<file path="config.mk">
export PLATFORM = ihp-sg13g2
export DESIGN_NAME = cache_ctrl
export DESIGN_NICKNAME = d
export VERILOG_FILES = /design/src/rtl/cache_ctrl.sv
export SDC_FILE = /design/constraint.sdc
export NUM_CORES = 2
export LEC_CHECK = 0
export BUFFER_PORTS_ARGS = -buffer_cell sg13g2_buf_2
export CAP_MARGIN = 20
export CORE_UTILIZATION = 59
export CTS_CLUSTER_DIAMETER = 120
export DETAILED_ROUTE_END_ITERATION = 16
export GPL_TIMING_DRIVEN = 0
export PLACE_DENSITY = 0.91
export SLEW_MARGIN = 20
export SYNTH_ARGS = -nofsm -noshare
export SYNTH_HDL_FRONTEND = slang
export SYNTH_SLANG_ARGS = --single-unit
</file>
<file path="constraint.sdc">
create_clock -name clk -period 6.6 [get_ports clk]
set_input_delay 0.66 -clock clk [delete_from_list [all_inputs] [get_ports clk]]
set_output_delay 0.66 -clock clk [all_outputs]
set_load 0.005 [all_outputs]
</file>
<file path="src/rtl/cache_ctrl.sv">
// cache_ctrl: trace-driven set-associative cache controller, one command in flight (IDLE/READ/UPDATE/WRITE).
// Optional statistics counters are built when CACHE_CTRL_STATS_EN is defined; otherwise the ports read 0.
package cache_ctrl_pkg;
    localparam int ADDR_W   = 32;
    localparam int OFFSET_W = 6;
    localparam int SET_W    = 14;
    localparam int TAG_W    = ADDR_W - SET_W - OFFSET_W;
    localparam int LRU_W    = 3;
    localparam int DATA_W   = 32;

    typedef enum logic [1:0] {MESI_I = 2'd0, MESI_S = 2'd1, MESI_E = 2'd2, MESI_M = 2'd3} mesi_t;

    typedef struct packed {
        logic [TAG_W-1:0]    tag;
        logic [SET_W-1:0]    set_index;
        logic [OFFSET_W-1:0] offset;
    } addr_t;

    typedef struct packed {
        logic [3:0] n;
        addr_t      address;
    } command_t;

    typedef struct packed {
        mesi_t             mesi;
        logic [LRU_W-1:0]  lru;
        logic [TAG_W-1:0]  tag;
        logic [DATA_W-1:0] data;
    } cache_line_t;
endpackage

module cache_ctrl
    import cache_ctrl_pkg::*;
#(
    parameter int SETS = 16384,
    parameter int WAYS = 8
) (
    input  logic                    clk,
    input  logic                    rst,
    input  logic                    cmd_valid,
    output logic                    cmd_ready,
    input  command_t                cmd,
    output command_t                instruction,
    output logic                    read_enable,
    output logic                    write_enable,
    input  cache_line_t [WAYS-1:0]  cache_rd_data,
    output cache_line_t [WAYS-1:0]  cache_wr_data,
    output logic                    hit,
    output logic                    miss,
    output logic                    done,
    output logic [31:0]             read_count,
    output logic [31:0]             write_count,
    output logic [31:0]             hit_count,
    output logic [31:0]             miss_count
);
    localparam int WAYS_W = (WAYS > 1) ? $clog2(WAYS) : 1;

    typedef enum logic [1:0] {S_IDLE, S_READ, S_UPDATE, S_WRITE} state_t;

    state_t                  state, state_d;
    command_t                instr_q, cmd_in;
    cache_line_t [WAYS-1:0]  rd_q, wr_q, new_set;
    logic                    bad_q;
    logic [WAYS-1:0]         hit_vec, inv_vec;
    logic                    lookup_hit, access, set_changed;
    logic [WAYS_W-1:0]       hit_way, victim, acc_way;
    logic [LRU_W-1:0]        acc_lru;

    // Commands that go through the read-modify-write lookup path.
    function automatic logic is_lookup(input logic [3:0] n);
        return (n <= 4'd4) || (n == 4'd9);
    endfunction

    always_comb begin
        cmd_in = cmd;
        cmd_in.address.set_index = cmd.address.set_index & SET_W'(SETS - 1);
    end

    assign access = (instr_q.n <= 4'd2);

    // Lookup and next-set computation on the registered set contents.
    always_comb begin
        hit_vec = '0;
        inv_vec = '0;
        for (int w = 0; w < WAYS; w++) begin
            hit_vec[w] = (rd_q[w].mesi != MESI_I) && (rd_q[w].tag == instr_q.address.tag);
            inv_vec[w] = (rd_q[w].mesi == MESI_I);
        end
        lookup_hit = |hit_vec;

        hit_way = '0;
        for (int w = WAYS - 1; w >= 0; w--)
            if (hit_vec[w]) hit_way = WAYS_W'(w);

        // LRU way first, then any invalid way overrides, lowest index winning.
        victim = '0;
        for (int w = WAYS - 1; w >= 0; w--)
            if (rd_q[w].lru == LRU_W'(WAYS - 1)) victim = WAYS_W'(w);
        for (int w = WAYS - 1; w >= 0; w--)
            if (inv_vec[w]) victim = WAYS_W'(w);

        acc_way = lookup_hit ? hit_way : victim;
        acc_lru = rd_q[acc_way].lru;

        new_set = rd_q;
        case (instr_q.n)
            4'd0, 4'd1, 4'd2: begin
                for (int w = 0; w < WAYS; w++) begin
                    if (WAYS_W'(w) == acc_way)
                        new_set[w].lru = '0;
                    else if (rd_q[w].lru < acc_lru)
                        new_set[w].lru = rd_q[w].lru + LRU_W'(1);
                end
                if (!lookup_hit) begin
                    new_set[acc_way].tag  = instr_q.address.tag;
                    new_set[acc_way].data = '0;
                    new_set[acc_way].mesi = MESI_E;
                end
                if (instr_q.n == 4'd1) new_set[acc_way].mesi = MESI_M;
            end
            4'd3: if (lookup_hit) new_set[hit_way].mesi = MESI_I;
            4'd4: if (lookup_hit && (rd_q[hit_way].mesi == MESI_M || rd_q[hit_way].mesi == MESI_E))
                      new_set[hit_way].mesi = MESI_S;
            default: ;
        endcase
        set_changed = (new_set != rd_q);
    end

    always_comb begin
        state_d      = state;
        cmd_ready    = 1'b0;
        read_enable  = 1'b0;
        write_enable = 1'b0;
        hit          = 1'b0;
        miss         = 1'b0;
        done         = 1'b0;
        case (state)
            S_IDLE: begin
                cmd_ready = 1'b1;
                done      = bad_q;
                if (cmd_valid) begin
                    if (cmd.n == 4'd8)        state_d = S_WRITE;
                    else if (is_lookup(cmd.n)) state_d = S_READ;
                end
            end
            S_READ: begin
                read_enable = 1'b1;
                state_d     = S_UPDATE;
            end
            S_UPDATE: begin
                hit  = access && lookup_hit;
                miss = access && !lookup_hit;
                if (set_changed) begin
                    state_d = S_WRITE;
                end else begin
                    done    = 1'b1;
                    state_d = S_IDLE;
                end
            end
            S_WRITE: begin
                write_enable = 1'b1;
                done         = 1'b1;
                state_d      = S_IDLE;
            end
            default: state_d = S_IDLE;
        endcase
    end

    always_ff @(posedge clk) begin
        if (rst) begin
            state   <= S_IDLE;
            instr_q <= '0;
            rd_q    <= '0;
            wr_q    <= '0;
            bad_q   <= 1'b0;
        end else begin
            state <= state_d;
            bad_q <= 1'b0;
            case (state)
                S_IDLE: if (cmd_valid) begin
                    instr_q <= cmd_in;
                    bad_q   <= !is_lookup(cmd.n) && (cmd.n != 4'd8);
                    if (cmd.n == 4'd8) wr_q <= '0;
                end
                S_READ:   rd_q <= cache_rd_data;
                S_UPDATE: wr_q <= new_set;
                default: ;
            endcase
        end
    end

    assign instruction   = instr_q;
    assign cache_wr_data = wr_q;

`ifdef CACHE_CTRL_STATS_EN
    always_ff @(posedge clk) begin
        if (rst || (state == S_WRITE && instr_q.n == 4'd8)) begin
            read_count  <= '0;
            write_count <= '0;
            hit_count   <= '0;
            miss_count  <= '0;
        end else if (state == S_UPDATE && access) begin
            if (instr_q.n == 4'd1) write_count <= write_count + 32'd1;
            else                   read_count  <= read_count + 32'd1;
            if (lookup_hit) hit_count  <= hit_count + 32'd1;
            else            miss_count <= miss_count + 32'd1;
        end
    end
`else
    assign read_count  = '0;
    assign write_count = '0;
    assign hit_count   = '0;
    assign miss_count  = '0;
`endif
endmodule

</file>
==> flow_metrics.py <==
metrics = {
    "sta": {
        "worst_pin_slew_ns": 0.483,
        "slew_violations": 0,
        "slew-limit-headroom_pct": 80.7,
        "tns_ns": 0,
        "min_period_over_period_pct": 85.5,
        "max_freq_ghz": 0.177,
        "layout_setup_ws_ns": 0.959,
        "drv_fanout": 1,
        "setup_viol": 0,
        "rsz0062_at_grt": "false",
        "hold_viol_final": 0,
        "layout_min_cycle_time_ns": 5.64,
        "fin_worst_skew_ns": 0.0475,
    },
    "power_and_ir_drop": {
        "p_total_mw": 13.3,
        "p_leak_nw": 2320,
        "vdd_drop_max_v": 0.00484,
        "power_density_nw_per_um2": 140,
    },
    "drt": {
        "wl_per_cell_microns": 38.7,
        "drtIter0Drc": 5126,
        "ant_nets": 0,
        "wl_mm": 256,
        "dr.pass1.iters": 5,
        "drcViolationCount": 0,
        "viasPerCell": 6.47,
        "vias": 42900,
    },
    "clock_network": {
        "clkTransAtPathRegs_ns": 0.03,
        "hold_buffers": 0,
        "cts_buffers": 120,
        "cts_resized": 0,
        "postCtsSetupRepairBufs": 0,
        "cts.sinks": 823,
        "insertion_delay_ns": 0.39,
        "root_buffer": "buf_16",
        "cts_max_path_buffers": 3,
        "htreeDepth": 4,
        "cts_tree": "built",
    },
    "min_path": {
        "min_path_type": "reg -> reg",
    },
    "final_layout": {
        "fill_cells": 4791,
        "layout-drive-gt1-share_pct": 16.6,
        "mostFrequentLayoutCells": "nand2_1 (945), buf_2 (916), dfrbpq_1 (823), tiehi (823), buf_1 (794)",
        "layout_commonest_cell": "nand2_1",
        "diodes": 0,
        "area_growth_pct": 31.7,
        "stdcell_count": 6631,
        "fin_nets": 7054,
    },
    "global_route": {
        "busiest_layer": "Metal2",
        "grt_pass1_vias": 40000,
        "grt_pass1_wl_mm": 355,
        "use_metal2_pct": 50.7,
        "grt.total_usage_pct": 21.6,
        "metal3_usage_pct": 32.1,
        "overflow": 0,
        "grt_max_degree": 17,
        "metal4_usage_pct": 5.21,
        "antenna_found_initial": 0,
    },
    "floorplan": {
        "taps": 0,
        "die_h_microns": 385,
        "dieArea_sq_um": 148000,
        "initial_core_util_pct": 59.5,
        "num_rows": 92,
        "core-area_sq_um": 122000,
        "num_io_pins": 993,
        "die_w_microns": 385,
    },
    "critical_path": {
        "required_ns": 5.94,
        "setup.worst_path.start_class": "flip-flop",
        "critPathKind": "reg -> out",
        "crit_path_end_kind": "primary output",
        "crit_fanout": 8,
        "arrival_ns": 4.98,
    },
    "placement": {
        "gp_congestion": 0.645,
        "portBuffers": 863,
        "place_hpwl_mm": 205,
        "place_ws_ns": 1.51,
        "dp_cells": 6498,
    },
    "synth": {
        "synth.distinct_cells": 37,
        "synth_seq_cells": 823,
        "ys.flop_type": "dfrbpq_1",
        "synthCells": 4368,
        "syn-mean-instance-area_sq_um": 16.6,
        "yosys_warnings": 1,
        "synth_sequential_area_ratio_pct": 55.8,
        "netlist_area_sq_um": 72300,
    },
    "status": {
        "violations": "max-fanout violations",
        "status": "complete, but fails checks",
    },
    "job": {
        "drv_cap": 0,
    },
}
layout make-up:
type | instances | area (sq um) | share of cell area, %
clock inverters | 1 | 5.44 | 0.00572
clock buffers | 129 | 5850 | 6.14
repair buffers | 1184 | 10200 | 10.7
plain buffers | 558 | 4730 | 4.97
multi-input cells | 2941 | 27000 | 28.4
tie cells | 951 | 6900 | 7.25
inverters | 44 | 240 | 0.251
flip-flops and latches | 823 | 40300 | 42.3
cells in the mapped netlist, types with 6 or more instances:
cell	instances	share of area (%)
nor2b_1	19	0.24
xor2_1	43	0.86
o21ai_1	92	1.2
xnor2_1	51	1.0
inv_1	44	0.33
a22oi_1	396	5.9
buf_2	53	0.66
nand4_1	41	0.62
buf_1	473	4.7
nand2_1	945	9.5
or4_1	6	0.12
and4_1	10	0.20
nor2_1	436	4.4
mux2_1	88	2.2
a21oi_1	498	6.2
or2_1	13	0.16
nand3b_1	6	0.11
and2_1	31	0.39
buf_8	22	0.72
nand2b_1	24	0.30
a221oi_1	20	0.40
nor3_1	36	0.45
nor4_1	75	1.1
dfrbpq_1	823	56
and3_1	13	0.23
a21o_1	31	0.54
nor4_2	15	0.45
nand3_1	41	0.51
layer usage:
layer   wire (microns)  vias up
Metal5            2750        -
Metal4           32800      213
Metal3          106000     3452
Metal2          115000    20200
Metal1               -    19000
stage by stage:
step                      hold slack, ns  instance area [sq um]  utilization, %
after floorplan                    0.270                  79200               -
after global placement             0.275                  87000            71.6
after detailed placement           0.278                  89400            73.5
after CTS                          0.259                  95200            78.3
after global routing               0.249                  95200            78.4
final                              0.283                  95200            78.4
registers in the layout (all words and copies together) (netlist names):
signal	flops
bad_q	1
cache_wr_data	392
instruction	36
rd_q	392
state	2
power breakdown:
part           internal, mW  switching [mW]  total, mW
clock network          2.83            1.54       4.38
registers              7.05           0.114       7.17
logic                 0.607            1.20       1.80
total                  10.5            2.85       13.3
worst max-delay path, stage by stage (launching register included):
cell,delay [ns]
dfrbpq_1,0.20
buf_8,0.09
buf_1,0.36
buf_2,0.23
buf_1,0.32
xor2_1,0.16
nor4_2,0.36
a21o_1,0.19
buf_2,0.09
buf_1,0.19
nor4_2,0.09
a221oi_1,0.25
buf_8,0.17
buf_16,0.08
buf_1,0.22
buf_8,0.14
buf_1,0.19
nor4_1,0.10
a221oi_1,0.11
and4_1,0.20
nand4_1,0.16
nor4_1,0.21
nand3_1,0.22
nand2_1,0.14
buf_2,0.13
path summary, 6_finish.rpt:
kind / from / to / slack (ns) / depth (start not counted)
min: cache_wr_data[45]$_SDFFE_PP0P_ / cache_wr_data[45]$_SDFFE_PP0P_ / 0.28 / 2
max: instruction[23]$_SDFFE_PP0P_ / done / 0.96 / 24
max reg2reg: instruction[23]$_SDFFE_PP0P_ / cache_wr_data[34]$_SDFFE_PP0P_ / 1.83 / 25
min reg2reg: cache_wr_data[45]$_SDFFE_PP0P_ / cache_wr_data[45]$_SDFFE_PP0P_ / 0.28 / 2
cell families (layout without fill, tap and decap cells):
group,count (synthesis),count (layout),synth area share [%]
AOI/OAI and AO/OA,1041,1041,14.4
xor gates and xnor gates,94,94,1.89
buffers and inverters,602,1916,6.87
DFF,823,823,55.8
muxes,88,88,2.21
other,2,951,0.0201
and+or+nand+nor,1718,1718,18.9
Note: power is estimated with default switching activity, not from simulation.
